<file path="src/rtl/decode_sel_sequencer.sv">
// decode_sel_sequencer
//   Drives the select input of a 2**SEL_W-way decoder. It steps through every
//   code, holding each one for (dwell+1) clocks, and either makes one sweep or
//   loops until stopped.
//   Optional build macro SEL_GRAY_EN: codes are emitted in binary-reflected
//   Gray order instead of binary order. Ports and timing do not change.
module decode_sel_sequencer #(
    parameter int SEL_W   = 2,
    parameter int DWELL_W = 8
) (
    input  logic               clk,
    input  logic               rst_n,
    input  logic               start,
    input  logic               stop,
    input  logic               loop_mode,
    input  logic [DWELL_W-1:0] dwell,
    output logic [SEL_W-1:0]   sel,
    output logic               sel_valid,
    output logic               busy,
    output logic               done
);

    typedef enum logic [1:0] {
        ST_IDLE = 2'd0,
        ST_RUN  = 2'd1,
        ST_DONE = 2'd2
    } state_t;

    localparam logic [SEL_W-1:0]   IDX_ZERO  = {SEL_W{1'b0}};
    localparam logic [SEL_W-1:0]   IDX_LAST  = {SEL_W{1'b1}};
    localparam logic [SEL_W-1:0]   IDX_ONE   = {{(SEL_W-1){1'b0}}, 1'b1};
    localparam logic [DWELL_W-1:0] CNT_ZERO  = {DWELL_W{1'b0}};
    localparam logic [DWELL_W-1:0] CNT_ONE   = {{(DWELL_W-1){1'b0}}, 1'b1};

    state_t             state_r;
    logic [SEL_W-1:0]   idx_r;      // binary position within the sweep
    logic [DWELL_W-1:0] cnt_r;      // cycles the current code has been shown
    logic [DWELL_W-1:0] dwell_r;    // dwell captured at start
    logic               loop_r;     // loop_mode captured at start

    logic [SEL_W-1:0]   idx_next_s;
    logic               expire_s;
    logic               last_s;

    // Maps a sweep position to the code placed on sel.
    function automatic logic [SEL_W-1:0] code_of(input logic [SEL_W-1:0] i);
`ifdef SEL_GRAY_EN
        return i ^ (i >> 1);
`else
        return i;
`endif
    endfunction

    // Next sweep position and end-of-dwell / end-of-sweep flags.
    always_comb begin
        idx_next_s = idx_r + IDX_ONE;
        last_s     = 1'b0;
        if (cnt_r == dwell_r) begin
            expire_s = 1'b1;
        end else begin
            expire_s = 1'b0;
        end
        if (idx_r == IDX_LAST) begin
            last_s = 1'b1;
        end else begin
            last_s = 1'b0;
        end
    end

    // Sweep state machine; every output is registered here.
    always_ff @(posedge clk or negedge rst_n) begin
        if (!rst_n) begin
            state_r   <= ST_IDLE;
            idx_r     <= IDX_ZERO;
            cnt_r     <= CNT_ZERO;
            dwell_r   <= CNT_ZERO;
            loop_r    <= 1'b0;
            sel       <= IDX_ZERO;
            sel_valid <= 1'b0;
            busy      <= 1'b0;
            done      <= 1'b0;
        end else begin
            case (state_r)
                ST_IDLE: begin
                    done <= 1'b0;
                    if (start && !stop) begin
                        state_r   <= ST_RUN;
                        dwell_r   <= dwell;
                        loop_r    <= loop_mode;
                        idx_r     <= IDX_ZERO;
                        cnt_r     <= CNT_ZERO;
                        sel       <= code_of(IDX_ZERO);
                        sel_valid <= 1'b1;
                        busy      <= 1'b1;
                    end else begin
                        sel_valid <= 1'b0;
                        busy      <= 1'b0;
                    end
                end
                ST_RUN: begin
                    if (stop) begin
                        // Abort wins over advance and completion.
                        state_r   <= ST_IDLE;
                        idx_r     <= IDX_ZERO;
                        cnt_r     <= CNT_ZERO;
                        sel       <= IDX_ZERO;
                        sel_valid <= 1'b0;
                        busy      <= 1'b0;
                    end else if (expire_s) begin
                        cnt_r <= CNT_ZERO;
                        if (last_s && !loop_r) begin
                            // sel keeps the last code while done pulses.
                            state_r   <= ST_DONE;
                            sel_valid <= 1'b0;
                            done      <= 1'b1;
                        end else begin
                            idx_r <= idx_next_s;
                            sel   <= code_of(idx_next_s);
                        end
                    end else begin
                        cnt_r <= cnt_r + CNT_ONE;
                    end
                end
                ST_DONE: begin
                    state_r   <= ST_IDLE;
                    done      <= 1'b0;
                    busy      <= 1'b0;
                    sel_valid <= 1'b0;
                end
                default: begin
                    state_r   <= ST_IDLE;
                    idx_r     <= IDX_ZERO;
                    cnt_r     <= CNT_ZERO;
                    sel       <= IDX_ZERO;
                    sel_valid <= 1'b0;
                    busy      <= 1'b0;
                    done      <= 1'b0;
                end
            endcase
        end
    end

endmodule
</file>
<file path="config.mk">
export PLATFORM = ihp-sg13g2
export DESIGN_NAME = decode_sel_sequencer
export DESIGN_NICKNAME = d
export VERILOG_FILES = /design/src/rtl/decode_sel_sequencer.sv
export SDC_FILE = /design/constraint.sdc
export NUM_CORES = 1
export LEC_CHECK = 0
export BUFFER_PORTS_ARGS = -buffer_cell sg13g2_buf_2
export CAP_MARGIN = 20
export CELL_PAD_IN_SITES_DETAIL_PLACEMENT = 2
export CELL_PAD_IN_SITES_GLOBAL_PLACEMENT = 2
export CORE_AREA = 18 18 103 106
export CTS_CLUSTER_SIZE = 8
export DETAILED_ROUTE_END_ITERATION = 12
export DIE_AREA = 0 0 121 124
export GPL_TIMING_DRIVEN = 0
export PLACE_DENSITY = 0.64
export SLEW_MARGIN = 10
export SYNTH_ARGS = -nofsm -noshare
export SYNTH_HDL_FRONTEND = slang
export SYNTH_SLANG_ARGS = --single-unit
</file>
<file path="constraint.sdc">
create_clock -name clk -period 2.21 [get_ports clk]
set_clock_uncertainty 0.1 [all_clocks]
set_input_delay 0 -clock clk [delete_from_list [all_inputs] [get_ports clk]]
set_output_delay 0 -clock clk [all_outputs]
set_load 0.02 [all_outputs]
</file>
<file path="ihp-sg13g2_excerpts/config.mk">
# Some lines of ihp-sg13g2/config.mk
# A value set with ?= is a default, which the design's own settings replace.
export DONT_USE_CELLS += \
sg13g2_lgcp_1 \
sg13g2_sighold \
sg13g2_slgcp_1 \
sg13g2_dfrbp_2
export IO_PLACER_V ?= Metal2
export IO_PLACER_H ?= Metal3
export MIN_ROUTING_LAYER    ?= Metal2
export MAX_ROUTING_LAYER    ?= Metal5
</file>
<file path="ihp-sg13g2_excerpts/tech.lef">
# Some lines of ihp-sg13g2/lef/sg13g2_tech.lef
LAYER Metal2
  TYPE ROUTING ;
  DIRECTION VERTICAL ;
  PITCH 0.48 ;
  WIDTH 0.20 ;
END Metal2
LAYER Metal3
  TYPE ROUTING ;
  DIRECTION HORIZONTAL ;
  PITCH 0.42 ;
  WIDTH 0.20 ;
END Metal3
LAYER Metal4
  TYPE ROUTING ;
  DIRECTION VERTICAL ;
  PITCH 0.48 ;
  WIDTH 0.20 ;
END Metal4
LAYER Metal5
  TYPE ROUTING ;
  DIRECTION HORIZONTAL ;
  PITCH 0.42 ;
  WIDTH 0.20 ;
END Metal5
# Some lines of ihp-sg13g2/lef/sg13g2_stdcell.lef
SITE CoreSite
  CLASS CORE ;
  SIZE 0.48 BY 3.78 ;
END CoreSite
</file>
<file path="ihp-sg13g2_excerpts/setRC.tcl">
# Some lines of ihp-sg13g2/setRC.tcl
# kohm/um and pF/um, for estimates until the routed wires are extracted.
set_layer_rc -layer Metal2 -resistance 2.53519E-03 -capacitance 1.69121E-04
set_layer_rc -layer Metal3 -resistance 1.54329E-03 -capacitance 1.82832E-04
set_layer_rc -layer Metal4 -resistance 6.31424E-04 -capacitance 1.66454E-04
set_layer_rc -layer Metal5 -resistance 6.84051E-04 -capacitance 8.57431E-05
set_wire_rc -signal -resistance 2.07259E-03 -capacitance 1.73072E-04
set_wire_rc -clock -resistance 2.48603E-03 -capacitance 1.44812E-04
</file>
<file path="ihp-sg13g2_excerpts/cells.lib">
/* Parts of the Liberty data used for synthesis and timing (excerpt, values as in the source). It
   holds, for a selection of cell families, the type with the most total area after synthesis (run
   1). It also covers part of the worst setup path after synthesis (run 1). Delay tables are given
   for some arcs of that path. The other tables are samples, cut to their first index points.
   Everything else is left out. */
/* ihp-sg13g2/lib/sg13g2_stdcell_typ_1p20V_25C.lib */
library (sg13g2_stdcell_typ_1p20V_25C) {
  delay_model : table_lookup;
  capacitive_load_unit (1,pf);
  leakage_power_unit : "1pW";
  time_unit : "1ns";
  voltage_unit : "1V";
  nom_temperature : 25;
  nom_voltage : 1.2;
  operating_conditions (sg13g2_stdcell_typ_1p20V_25C) {
    process : 1;
    temperature : 25;
    voltage : 1.2;
  }
  power_lut_template (POWER_7x7ds1) {
    variable_1 : input_transition_time;
    variable_2 : total_output_net_capacitance;
  }
  lu_table_template (TIMING_DELAY_7x7ds1) {
    variable_1 : input_net_transition;
    variable_2 : total_output_net_capacitance;
  }
  power_lut_template (passive_POWER_7x1ds1) {
    variable_1 : input_transition_time;
  }
  cell (sg13g2_dfrbpq_1) {
    area : 48.9888;
    cell_leakage_power : 510.516;
    pin (Q) {
      direction : "output";
      function : "IQ";
    }
    pin (CLK) {
      direction : "input";
      capacitance : 0.00276968;
      internal_power () {
        rise_power (passive_POWER_7x1ds1) {
          index_1 ("0.0186, 0.0966");
          values ( \
            "0.0110468, 0.0106605" \
          );
        }
      }
    }
    pin (D) {
      direction : "input";
      capacitance : 0.00141962;
    }
    pin (RESET_B) {
      direction : "input";
      capacitance : 0.00508666;
    }
    ff (IQ,IQN) {
      clear : "RESET_B'";
      clocked_on : "CLK";
      next_state : "D";
    }
  }
  cell (sg13g2_mux2_1) {
    area : 18.144;
    cell_leakage_power : 246.339;
    pin (X) {
      direction : "output";
      function : "(!S*A0)+(S*A1)";
    }
    pin (A0) {
      direction : "input";
      capacitance : 0.00278055;
    }
    pin (A1) {
      direction : "input";
      capacitance : 0.00288461;
    }
    pin (S) {
      direction : "input";
      capacitance : 0.00505031;
    }
  }
  cell (sg13g2_nor4_2) {
    area : 21.7728;
    pin (Y) {
      direction : "output";
      function : "!(A+B+C+D)";
      timing () {
        related_pin : "A";
        timing_sense : negative_unate;
        timing_type : combinational;
        cell_rise (TIMING_DELAY_7x7ds1) {
          index_1 ("0.0186, 0.0966, 0.174, 0.3294, 0.6408, 1.263, 2.5074");
          index_2 ("0.001, 0.0468, 0.078, 0.1296, 0.216, 0.36, 0.6");
          values ( \
            "0.111204, 0.386114, 0.570494, 0.875226, 1.38517, 2.23498, 3.65122", \
            "0.13666, 0.41212, 0.597162, 0.9026, 1.41326, 2.26325, 3.67965", \
            "0.153314, 0.431654, 0.616906, 0.92241, 1.43355, 2.28362, 3.69974", \
            "0.175937, 0.465974, 0.651832, 0.95763, 1.47227, 2.31937, 3.73643", \
            "0.202236, 0.523651, 0.715443, 1.02435, 1.53574, 2.3867, 3.80406", \
            "0.226634, 0.61119, 0.819002, 1.14323, 1.66535, 2.51877, 3.93516", \
            "0.251214, 0.738489, 0.981652, 1.3404, 1.89618, 2.77534, 4.20275" \
          );
        }
      }
    }
    pin (A) {
      direction : "input";
      capacitance : 0.00575888;
    }
    pin (B) {
      direction : "input";
      capacitance : 0.00571716;
    }
    pin (C) {
      direction : "input";
      capacitance : 0.00567206;
    }
    pin (D) {
      direction : "input";
      capacitance : 0.00553397;
    }
  }
  cell (sg13g2_o21ai_1) {
    area : 9.072;
    pin (Y) {
      direction : "output";
      function : "!((A1+A2)*B1)";
      timing () {
        related_pin : "A1";
        timing_sense : negative_unate;
        timing_type : combinational;
        cell_rise (TIMING_DELAY_7x7ds1) {
          index_1 ("0.0186, 0.0966, 0.174, 0.3294, 0.6408, 1.263, 2.5074");
          index_2 ("0.001, 0.0234, 0.039, 0.0648, 0.108, 0.18, 0.3");
          values ( \
            "0.0668415, 0.223627, 0.330984, 0.508018, 0.804765, 1.29807, 2.12143", \
            "0.0953483, 0.256032, 0.363672, 0.540956, 0.837477, 1.33134, 2.15476", \
            "0.113884, 0.283765, 0.391799, 0.569293, 0.86581, 1.36012, 2.18272", \
            "0.14018, 0.334521, 0.447091, 0.626565, 0.923634, 1.41808, 2.24234", \
            "0.177062, 0.419033, 0.545726, 0.737104, 1.04045, 1.5361, 2.35958", \
            "0.230108, 0.545586, 0.69841, 0.92049, 1.25197, 1.76604, 2.59242", \
            "0.311662, 0.729801, 0.929623, 1.20332, 1.59581, 2.17108, 3.04503" \
          );
        }
      }
    }
    pin (A1) {
      direction : "input";
      capacitance : 0.00337155;
    }
    pin (A2) {
      direction : "input";
      capacitance : 0.0033406;
    }
    pin (B1) {
      direction : "input";
      capacitance : 0.00320963;
    }
  }
  cell (sg13g2_or2_1) {
    area : 9.072;
    pin (X) {
      direction : "output";
      function : "(A+B)";
      timing () {
        related_pin : "A";
        timing_sense : positive_unate;
        timing_type : combinational;
        cell_fall (TIMING_DELAY_7x7ds1) {
          index_1 ("0.0186, 0.0966, 0.174, 0.3294, 0.6408, 1.263, 2.5074");
          index_2 ("0.001, 0.0234, 0.039, 0.0648, 0.108, 0.18, 0.3");
          values ( \
            "0.0927283, 0.157376, 0.193404, 0.251186, 0.347438, 0.507274, 0.773598", \
            "0.122088, 0.187558, 0.223618, 0.281505, 0.377676, 0.537585, 0.803749", \
            "0.142595, 0.209748, 0.246085, 0.304107, 0.400403, 0.56034, 0.826462", \
            "0.172335, 0.242905, 0.279786, 0.338107, 0.434607, 0.594686, 0.861024", \
            "0.213307, 0.291009, 0.328787, 0.387454, 0.484162, 0.64445, 0.910705", \
            "0.26711, 0.357022, 0.396859, 0.456482, 0.553222, 0.713341, 0.979829", \
            "0.336375, 0.446058, 0.490839, 0.553883, 0.653295, 0.813734, 1.08136" \
          );
        }
      }
    }
    pin (A) {
      direction : "input";
      capacitance : 0.00246875;
    }
    pin (B) {
      direction : "input";
      capacitance : 0.00229712;
    }
  }
  cell (sg13g2_xor2_1) {
    area : 14.5152;
    cell_leakage_power : 184.817;
    pin (X) {
      direction : "output";
      function : "(A^B)";
      internal_power () {
        related_pin : "B";
        rise_power (POWER_7x7ds1) {
          index_1 ("0.0186, 0.0966");
          index_2 ("0.001, 0.0234");
          values ( \
            "0.00742155, 0.00698425", \
            "0.00669373, 0.00663575" \
          );
        }
      }
    }
    pin (A) {
      direction : "input";
      capacitance : 0.00574527;
    }
    pin (B) {
      direction : "input";
      capacitance : 0.00513561;
    }
  }
}
</file>
After elaboration in Yosys (flattened, before gate mapping). Index checks and enable logic that the tools add are counted.

Add/sub/neg operators: 2. Equal/unequal tests: 12. Mux-type cells: 27. Bitwise gates (word level): 1. Reductions and logical operators: 11.

Operators by type and width (number): $mux W8 (3); $pmux W8 S3 (1); $mux W2 (8); $mux W1 (11); $ne A2 B2 Y1 const B (5); $ne A3 B3 Y1 const B (3); $add A8 B1 Y8 const B (1); $eq A8 B8 Y1 (1); $pmux W2 S3 (1); $reduce_and A2 Y1 (3); $reduce_and A3 Y1 (2); $eq A2 B2 Y1 const B (2); $pmux W1 S2 (2); $pmux W2 S2 (1); $reduce_and A4 Y1 (1); $add A2 B1 Y2 const B (1); $eq A2 B1 Y1 const B (1); $logic_and A1 B1 Y1 (2); $logic_not A1 Y1 (2); $logic_not A2 Y1 (1); $not A1 Y1 (1).

Register bits after elaboration: 24. Bits of input ports: 13. Output and inout port bits: 5.

Longest topological paths before layout. Gate-level depths: netlist (run 1).

Depth after elaboration: 7. Depth in mapped cells: 6. Mapped depth without buffers: 5.

Worst setup path after synthesis (run 1). No wires, ideal clock.

Kind: reg2reg. From: reg cnt_r[3]. To: reg done. Data arrival time: 820 ps. Data required time: 1981 ps. Setup slack: 1161 ps. Stages on the path, launching flop included: 6. Path buffers: 0. Period minus slack after synthesis: 1049 ps. Path through: dfrbpq_1 -> xor2_1 -> nor4_2 -> nand2_2 -> or2_1 -> o21ai_1.

Word-level cells in the longest chain between the ends: 4.

Ends and longest elaborated chain: start, declared (RTL line 37) `logic [DWELL_W-1:0] cnt_r;`; start signal, assigned (RTL line 121) `cnt_r <= cnt_r + CNT_ONE;`; $eq A8 B8 Y1 (RTL line 58) `if (cnt_r == dwell_r) begin`; $mux W1 (RTL line 58); $ne A2 B2 Y1 (no source line); $reduce_and A3 Y1 (no source line); end signal, assigned (RTL line 81) `done <= 1'b0;`; end signal, assigned (RTL line 85) `done <= 1'b0;`; end signal, assigned (RTL line 115) `done <= 1'b1;`; end, declared (RTL line 20) `output logic done`.

No other way between the ends. A chain may end at the register's enable or synchronous reset.

Final worst setup path (run 1).
From: reg cnt_r[0]. To: reg cnt_r[0].

Word-level cells in the longest chain between the ends: 5. Elaborated cells between the ends (all ways): 6. Classes of those cells: add/sub: 1; eq/ne: 1; mux: 4.

Ends and longest elaborated chain: branches (longest 2 deep; another with $add A8 B1 Y8); $mux W8 (*) (RTL line 109) `end else if (expire_s) begin`; $mux W8 (*) (RTL line 101) `if (stop) begin`; $pmux W8 S3 (*) (RTL line 83) `case (state_r)`.

Mark *: on every way between the ends.

Cells and area after synthesis (run 1), for the excerpt's cell types.
Cells by type: dfrbpq_1 (number 24, total area 1175.7 um^2); xor2_1 (number 13, total area 188.7 um^2); mux2_1 (number 9, total area 163.3 um^2); o21ai_1 (number 7, total area 63.5 um^2); nor4_2 (number 2, total area 43.5 um^2); or2_1 (number 1, total area 9.1 um^2); types not in the excerpt (20) (number 45, total area 449.9 um^2); all cells (number 101, total area 2093.7 um^2).

Cell delays on the worst setup path before layout (run 1). No wires, ideal clock.

Kind: reg2reg. Clock arrival at the launching flip-flop: 0.0000 ns.

Arcs: dfrbpq_1 (pins CLK to Q, transitions rise to fall, input transition 0.0000 ns, fanout 5, load 0.0192 pF, cell delay 0.1898 ns); xor2_1 (pins A to X, transitions fall to fall, input transition 0.0667 ns, fanout 1, load 0.0058 pF, cell delay 0.1189 ns); nor4_2 (pins A to Y, transitions fall to rise, input transition 0.0609 ns, fanout 3, load 0.0117 pF, cell delay 0.1893 ns); nand2_2 (pins A to Y, transitions rise to fall, input transition 0.1613 ns, fanout 5, load 0.0180 pF, cell delay 0.1109 ns); or2_1 (pins A to X, transitions fall to fall, input transition 0.0869 ns, fanout 2, load 0.0064 pF, cell delay 0.1340 ns); o21ai_1 (pins A1 to Y, transitions fall to rise, input transition 0.0386 ns, fanout 1, load 0.0014 pF, cell delay 0.0770 ns).

Data arrival time: 0.8201 ns. Data required time: 1.9808 ns. Setup slack: 1.1607 ns.

==> flow_summary_export.csv, run 1 <==
group,metric,value,unit
status,status,"finished clean",
routing,drc,0,
global_route,grt_overflow_total,0,
timing,setup_viol,0,
floorplanning,nWellTaps,0,
final_layout,mostFrequentLayoutCell,"dfrbpq_1",
pwr,p_per_area,391,mW/mm^2
worst_hold_path,hold_class,"in -> reg",
global_route,grt_max_degree,9,
cts,clk_latency,0.20,ns
cts,cts-root-buf,"buf_4",
critical_path,cp-start-kind,"register",
worst_hold_path,min-delay-start,"start",
critical_path,r2r.worst_path.cells,7,
timing,rsz0062_at_grt,"no",
pwr,leakage,0.309,uW
cts,cts_sinks,24,
routing,viasPerCell,5.91,
global_route,grt_pass1_wl,6.43,mm
floorplanning,fp.dieH,124,um
critical_path,worstPathArrival,1.36,ns
final_layout,fillers,501,
logic_synthesis,synth_area_leaders,"dfrbpq_1, xor2_1, mux2_1",
place,placed_cell_area,0.00231,sq mm
critical_path,critPathMaxFanout,8,
floorplanning,num_io_pins,18,
critical_path,reg2reg_setup_slack,0.83,ns
timing,hold_viol,0,
floorplanning,die-area,0.0150,sq mm
routing,ant_nets,0,
global_route,antenna_found_initial,0,
logic_synthesis,yosysWarnings,1,
critical_path,r2r_end,"cnt_r[0]",
final_layout,nets,156,
timing,finalSetupTns,0,ns
logic_synthesis,syn_nets,114,
floorplanning,start_util,0.285,
global_route,grt_pass1_vias,952,
routing,drt-metal2-wl,2.48,mm
timing,holdWs,0.0232,ns
logic_synthesis,syn_area,0.00209,sq mm
routing,wl_per_cell,28.3,um
logic_synthesis,syn_inst,101,
timing,final.period_utilization,0.624,
timing,max_freq,725,MHz
run,cap_violations,0,
timing,slew_viol_final,0,
routing,dr_wl_metal4,0,um
cts,path_clk_slew,0.05,ns
place,globalplace.congestion,0.436,
place,dp_hpwl,3.02,mm
cts,clockBufferDepth,2,
cts,post-cts-setup-buffers,0,
logic_synthesis,synth-seq-area-share,0.562,
final_layout,fin_cells,141,
routing,vias,834,
timing,maxSlewHeadroom,0.903,
floorplanning,coreArea,0.00734,sq mm
critical_path,cp.required,2.19,ns
final_layout,layout_common_cells,"dfrbpq_1, buf_2, xor2_1",
routing,drt_iter0_markers,28,
cts,cts_inserted_buffers,5,
logic_synthesis,synth_cell_types,26,
routing,route.metal3.wl,1.51,mm
floorplanning,num_rows,23,
worst_hold_path,whs_path_depth,3,
floorplanning,die_x,121,um
global_route,grt_util_metal3,0.0557,
final_layout,fin_area,0.00254,sq mm
final_layout,n_antenna_cell,0,
place,placed_cells,126,
final_layout,layout-drive-gt1-share,0.213,
logic_synthesis,synth.avg_cell_area,20.7,sq um
cts,tritoncts,"built",
cts,htree_levels,2,
final_layout,areaGrowthSynthToFinish,21.4,%
timing,drv_fanout,0,
critical_path,crit_type,"reg -> reg",
global_route,gr-max-usage-layer,"Metal2",
routing,drt_wl_total,3.99,mm
logic_synthesis,synth_seq_cells,24,
global_route,use_metal2,0.109,
logic_synthesis,synthFlopType,"dfrbpq_1",
timing,period_minus_slack,1.38,ns
critical_path,rr_startpoint,"cnt_r[0]",
worst_hold_path,hold_end,"dwell_r[3]",
global_route,grt.metal4_usage,0,
critical_path,critPathCaptureType,"register",
logic_synthesis,yosys.area.top_type,"dfrbpq_1",
global_route,track_usage,0.0398,
routing,drt_pass1_iterations,4,
place,portBuffers,17,
pwr,ir_drop,1150,uV
timing,tightestPinTransition,0.244,ns
final_layout,final_util,0.346,
logic_synthesis,synthDominantCellAreaShare,0.562,
-- sequential cells by signal, summed over array words and instances (netlist names) --
signal,flops
idx_r,2
done,1
sel_valid,1
state_r,2
cnt_r,8
dwell_r,8
busy,1
loop_r,1
-- synthesized netlist by cell type (2+ instances only) --
cell type  instances
xnor2_1            2
inv_1              3
nand2_1            2
a22oi_1            2
mux2_1             9
nand3b_1           3
xor2_1            13
nor4_2             2
o21ai_1            7
nand3_1            4
and2_1             4
nor2_1            10
nand4_1            4
dfrbpq_1          24
-- through the flow --
step | power [uW] | setup WS (ns)
final | 994 | 0.831
after CTS | 1000 | 0.817
after floorplan | 769 | 1.16
after detailed placement | 817 | 0.833
after global placement | 803 | 0.971
after global routing | 1040 | 0.683
-- timing repair --
item / CTS / global route
hold buffers: 10 / 0
gates resized for setup: 0 / 0
hold endpoints to repair: 12 / 0
-- power by group --
part           internal (uW)  switching (uW)
Clock                   83.4            91.8
Sequential               651            27.1
Combinational           77.3            63.4
Total                    812             182
-- logic make-up (layout without fill, tap and decap cells) --
kind of cell | count (synthesis) | count (layout) | synth area share
AND/OR/NAND/NOR | 35 | 35 | 0.168
flip-flops | 24 | 24 | 0.562
XOR/XNOR | 15 | 15 | 0.104
AO/OA/AOI/OAI | 12 | 12 | 0.0580
multiplexers | 9 | 9 | 0.0780
buffers and inverters | 6 | 46 | 0.0303
-- final cells by class --
class,instances,area (sq um),share of cell area
Sequential cell,24,1180,0.463
Multi-Input combinational cell,71,855,0.336
Timing Repair Buffer,35,376,0.148
Clock buffer,5,72.6,0.0286
Buffer,3,47.2,0.0186
Inverter,3,16.3,0.00642
-- critical path, stage by stage, from the launching register on --
cell,delay [ns]
dfrbpq_1,0.19
buf_8,0.08
buf_1,0.17
xor2_1,0.13
nor4_2,0.18
nand2_2,0.14
a21oi_2,0.19
nor3_1,0.08
-- worst max path at each step --
stage,slack [ns],end,depth (start not counted),start
detailed placement,0.83,cnt_r[0],7,cnt_r[0]
CTS,0.82,cnt_r[1],7,cnt_r[0]
global placement,0.97,cnt_r[0],5,cnt_r[3]
finish,0.83,cnt_r[0],7,cnt_r[0]
global route,0.68,cnt_r[3],7,cnt_r[0]
floorplan,1.16,done,5,cnt_r[3]
-- routing by layer --
layer / vias to the layer above / share of wire
Metal1: 454 / -
Metal2: 380 / 0.62
Metal3: 0 / 0.38
Metal4: 0 / 0
Metal5: - / 0
(Power assumes the default switching activity.)
==> run 2, diff against run 1 <==
ABC_AREA = 1   (was default)
CORE_AREA = 18 18 104 107   (was 18 18 103 106)
DIE_AREA = 0 0 122 125   (was 0 0 121 124)
PLACE_DENSITY = 0.68   (was 0.64)
clock period = 1.1 ns   (was 2.21 ns; I/O delays follow)
==> run 2 against run 1 <==
  * Register-to-register slack lost 0.79 ns
  * Setup slack got worse by 0.79 ns
  * Routed wire length up 6.5%
  * Final area up 5.5%
  * Total power increased by 100%
  * Die area rose by 1.6%
  * Synthesized area grew 1.6%
  * Highest routed layer is now Metal4
==> flow_summary_export.csv, run 2 <==
group,metric,value,unit
logic_synthesis,synth-seq-area-share,0.552,
final_layout,areaGrowthSynthToFinish,26.0,%
cts,htree_levels,2,
logic_synthesis,yosysWarnings,1,
cts,tritoncts,"built",
place,placed_cell_area,0.00232,sq mm
timing,maxSlewHeadroom,0.906,
cts,clockBufferDepth,2,
critical_path,critPathMaxFanout,6,
status,status,"finished clean",
critical_path,critPathCaptureType,"register",
place,globalplace.congestion,0.452,
floorplanning,num_rows,23,
critical_path,r2r_end,"cnt_r[5]",
pwr,p_per_area,751,mW/mm^2
routing,drt_iter0_markers,40,
floorplanning,start_util,0.287,
routing,wl_per_cell,25.1,um
logic_synthesis,synthDominantCellAreaShare,0.552,
routing,dr_wl_metal4,2,um
critical_path,reg2reg_setup_slack,0.05,ns
final_layout,layout-drive-gt1-share,0.290,
routing,route.metal3.wl,1.55,mm
final_layout,final_util,0.361,
pwr,total_power,2020,uW
critical_path,cp.required,1.08,ns
final_layout,reg_top3,"cnt_r (8), dwell_r (8)",
cts,cts-root-buf,"buf_4",
final_layout,layout_common_cells,"nand2_1, buf_2, dfrbpq_1",
worst_hold_path,hold_class,"in -> async",
floorplanning,die_x,122,um
logic_synthesis,syn_area,0.00213,sq mm
timing,slew_viol_final,0,
routing,ant_nets,0,
global_route,grt_max_degree,9,
cts,cts_inserted_buffers,5,
global_route,antenna_found_initial,0,
final_layout,nets,184,
critical_path,cp-start-kind,"register",
floorplanning,fp.dieH,125,um
run,cap_violations,0,
logic_synthesis,synthFlopType,"dfrbpq_1",
floorplanning,num_io_pins,18,
floorplanning,die-area,0.0153,sq mm
timing,rsz0062_at_grt,"yes",
timing,holdWs,0.0371,ns
final_layout,fin_area,0.00268,sq mm
routing,vias,932,
pwr,ir_drop,7370,uV
timing,tightestPinTransition,0.236,ns
logic_synthesis,synth_cell_types,20,
timing,hold_viol,0,
cts,path_clk_slew,0.05,ns
critical_path,r2r.worst_path.cells,8,
global_route,grt_pass1_wl,6.77,mm
logic_synthesis,synth.avg_cell_area,17.7,sq um
place,portBuffers,17,
logic_synthesis,synth_seq_cells,24,
logic_synthesis,syn_inst,120,
logic_synthesis,syn_nets,133,
cts,cts_sinks,24,
logic_synthesis,synthTopCellsByCount,"dfrbpq_1, nand2_1, inv_1, xnor2_1",
timing,final.period_utilization,0.959,
global_route,grt_overflow_total,0,
timing,max_freq,948,MHz
logic_synthesis,yosys.area.top_type,"dfrbpq_1",
critical_path,worstPathArrival,1.03,ns
critical_path,crit_type,"reg -> reg",
global_route,track_usage,0.0405,
routing,drc,0,
place,dp_hpwl,3.16,mm
timing,period_minus_slack,1.05,ns
logic_synthesis,yosysMostFrequentCell,"dfrbpq_1",
routing,viasPerCell,5.51,
timing,setup_viol,0,
critical_path,rr_startpoint,"cnt_r[2]",
logic_synthesis,synth_area_leaders,"dfrbpq_1, xnor2_1, mux2_1",
floorplanning,nWellTaps,0,
floorplanning,coreArea,0.00743,sq mm
routing,drt-metal2-wl,2.70,mm
routing,drt_pass1_iterations,4,
routing,drt_wl_total,4.25,mm
global_route,grt_pass1_vias,1092,
final_layout,n_antenna_cell,0,
final_layout,mostFrequentLayoutCell,"nand2_1",
pwr,leakage,0.306,uW
timing,drv_fanout,0,
cts,clk_latency,0.19,ns
[run 2: cell count changes in the layout (fill, tap and decap cells not counted), sizes merged, moves of 4 or more]
cell / before / now
nand2: 3 / 25
nand4: 4 / 0
xnor2: 2 / 12
nand3: 4 / 9
buf: 33 / 40
xor2: 13 / 0
and2: 4 / 0
inv: 3 / 14
[run 2: layout make-up]
class                   count  area, sq um
repair buffers             44          450
inverters                  14         85.3
fillers                   511         4750
multi-input cells          81          869
plain buffers               1         14.5
clock buffers               5         72.6
flip-flops and latches     24         1190
[run 2: worst max path at each step]
stage                     slack, ns       start    endpoint
after floorplan                0.13    cnt_r[0]    cnt_r[1]
after global placement        -0.02    cnt_r[0]    cnt_r[5]
after detailed placement      -0.08  state_r[0]  dwell_r[0]
after CTS                    0.0009  state_r[1]  dwell_r[0]
after global routing          -0.04    cnt_r[1]    cnt_r[6]
final                          0.05    cnt_r[2]    cnt_r[5]
[run 2: repair_timing]
item | 4_1_cts | 5_1_grt
hold buffers | 10 | 0
pin swaps | 1 | 8
endpoints found under the hold margin | 12 | 0
gates resized for setup | 6 | 9
endpoints found under the setup margin | 14 | 18
setup buffers | 2 | 10
[run 2: logic make-up (layout without fill, tap and decap cells)]
logic type / Yosys count / after routing / synth area share
multiplexers: 9 / 9 / 0.0767
AND/OR/NAND/NOR: 52 / 52 / 0.206
AO/OA/AOI/OAI: 8 / 8 / 0.0367
buffers and inverters: 15 / 64 / 0.0460
XOR/XNOR: 12 / 12 / 0.0818
flip-flops: 24 / 24 / 0.552
[run 2: where the power goes]
part / switching [uW] / internal [uW]
clock: 191 / 168
sequential: 50.3 / 1310
combinational: 140 / 155
[run 2: metal layers]
metal / track usage / vias up / part of all wire
Metal5: 0 / - / 0
Metal1: - / 502 / -
Metal2: 0.112 / 428 / 0.63
Metal4: 0 / 0 / 0.00047
Metal3: 0.0556 / 2 / 0.36
[run 2: through the flow]
step | std cells | worst slack (ns) | TNS (ns)
2_1_floorplan | 120 | 0.134 | 0
3_3_place_gp | 137 | -0.0174 | -0.0936
3_5_place_dp | 142 | -0.0753 | -0.646
4_1_cts | 159 | 0.000856 | 0
5_1_grt | 169 | -0.0397 | -0.250
6_report | 169 | 0.0450 | 0
[run 2: critical path: stages (launching register included)]
cell and delay, ns:
dfrbpq_2 0.21, xnor2_1 0.10, nand2_1 0.08, nor2_2 0.10, nand2_2 0.07, nand2_2 0.06
inv_2 0.04, nor2_2 0.12, nor2_1 0.06
==> run 3, diff against run 2 <==
clock period = 0.9 ns   (was 1.1 ns; I/O delays follow)
==> run 3 against run 2 <==
  * The run now ends with negative hold slack, negative setup slack unresolved
  * Critical endpoint is now cnt_r[6]
  * Setup slack lost 0.20 ns
  * Global-route usage grew 0.24 points
  * Cell count increased by 7.1%
  * Non-clock buffer count increased by 9
  * Clock power increased by 40%
  * Total power rose by 28%
  * Sequential power up 24%
  * Sequential share of layout area down 2.3 points
  * Highest routed layer unchanged
==> flow_summary_export.csv, run 3 (synthesis results as in run 2) <==
group,metric,value,unit
critical_path,cp-start-kind,"register",
global_route,grt_pass1_vias,1131,
cts,cts_inserted_buffers,5,
timing,maxSlewHeadroom,0.903,
floorplanning,nWellTaps,0,
timing,final.period_utilization,1.18,
timing,setup_ws,-0.158,ns
critical_path,crit_type,"reg -> reg",
final_layout,n_antenna_cell,0,
floorplanning,die_x,122,um
critical_path,worstPathArrival,1.04,ns
timing,holdWs,-0.00696,ns
cts,tritoncts,"built",
pwr,total_power,2580,uW
critical_path,rr_startpoint,"cnt_r[3]",
timing,hold_viol,1,
cts,clockBufferDepth,2,
worst_hold_path,hold_class,"in -> reg",
timing,setup_viol,22,
final_layout,layout-drive-gt1-share,0.381,
floorplanning,coreArea,0.00743,sq mm
floorplanning,start_util,0.287,
cts,htree_levels,2,
critical_path,critPathMaxFanout,6,
global_route,grt_overflow_total,0,
worst_hold_path,whs_path_depth,4,
cts,clk_latency,0.20,ns
final_layout,reg_top3,"cnt_r (8), dwell_r (8)",
global_route,grt_pass1_wl,7.17,mm
worst_hold_path,min-delay-start,"stop",
final_layout,layout_common_cells,"buf_1, buf_2, nand2_1, dfrbpq_2, xnor2_1",
routing,wl_per_cell,24.6,um
place,dp_hpwl,3.09,mm
pwr,ir_drop,6200,uV
routing,vias,972,
critical_path,r2r.worst_path.cells,8,
timing,slew_viol_final,0,
routing,viasPerCell,5.37,
routing,drt_wl_total,4.46,mm
final_layout,areaGrowthSynthToFinish,34.5,%
timing,max_freq,945,MHz
routing,drt_iter0_markers,45,
routing,drc,0,
floorplanning,fp.dieH,125,um
final_layout,nets,193,
cts,path_clk_slew,0.05,ns
status,status,"complete, but fails checks",
floorplanning,num_rows,23,
floorplanning,num_io_pins,18,
pwr,p_per_area,901,mW/mm^2
timing,rsz0062_at_grt,"yes",
run,cap_violations,0,
floorplanning,die-area,0.0153,sq mm
status,violations,"negative hold slack, negative setup slack",
pwr,leakage,0.298,uW
place,globalplace.congestion,0.452,
routing,drt_pass1_iterations,4,
global_route,antenna_found_initial,0,
critical_path,cp.required,0.89,ns
cts,cts-root-buf,"buf_4",
cts,cts_sinks,24,
place,portBuffers,17,
critical_path,startpoint,"cnt_r[3]",
critical_path,critPathCaptureType,"register",
timing,period_minus_slack,1.06,ns
global_route,grt_max_degree,9,
timing,drv_fanout,0,
global_route,track_usage,0.0429,
routing,ant_nets,0,
timing,finalSetupTns,-1.95,ns
timing,tightestPinTransition,0.244,ns
-- run 3: repair_timing --
item / 4_1_cts / 5_1_grt
hold endpoints to repair: 9 / 0
endpoints found under the setup margin: 22 / 22
setup buffers: 19 / 3
hold buffers: 9 / 0
gates resized for setup: 17 / 10
cloned: 0 / 0
pin swaps: 10 / 4
-- run 3: critical path, stage by stage, from the launching register on --
cell and delay [ns]:
dfrbpq_2 0.20, xnor2_1 0.10, nand2_1 0.08, nor2_2 0.10
nand2_2 0.07, nand2_2 0.05, inv_2 0.04, nor2_2 0.13
nor2_1 0.07
-- run 3: area by class of cell --
cell class	count	area (sq um)
repair buffers	53	577
fillers	508	4570
inverters	14	88.9
flip-flops and latches	24	1200
multi-input cells	81	884
plain buffers	1	14.5
clock buffers	8	94.3
-- run 3: worst paths after layout --
path                         endpoint  slack, ns
max reg2reg                  cnt_r[6]      -0.16
max                          cnt_r[6]      -0.16
min                              busy     -0.007
min in group asynchronous  dwell_r[4]       0.02
max in group asynchronous      loop_r       0.36
min reg2reg                      busy       0.20
-- run 3: metal layers --
metal | wire length (um) | global-route usage | up-vias
Metal3 | 1580 | 0.0607 | 8
Metal2 | 2840 | 0.116 | 441
Metal5 | 0 | 0 | -
Metal1 | - | - | 523
Metal4 | 29 | 0 | 0
-- run 3: power by group --
part           internal, uW  switching, uW
combinational           218            185
sequential             1620           58.7
clock                   243            258
total                  2080            502
-- run 3: metrics by stage --
step | setup WS (ns) | std cells | util | cell area, sq um
after global placement | -0.158 | 137 | 0.310 | 2300
final | -0.158 | 181 | 0.385 | 2860
after detailed placement | -0.246 | 142 | 0.315 | 2340
after global routing | -0.251 | 181 | 0.385 | 2860
after CTS | -0.159 | 178 | 0.376 | 2790
after floorplan | -0.00802 | 120 | - | 2150
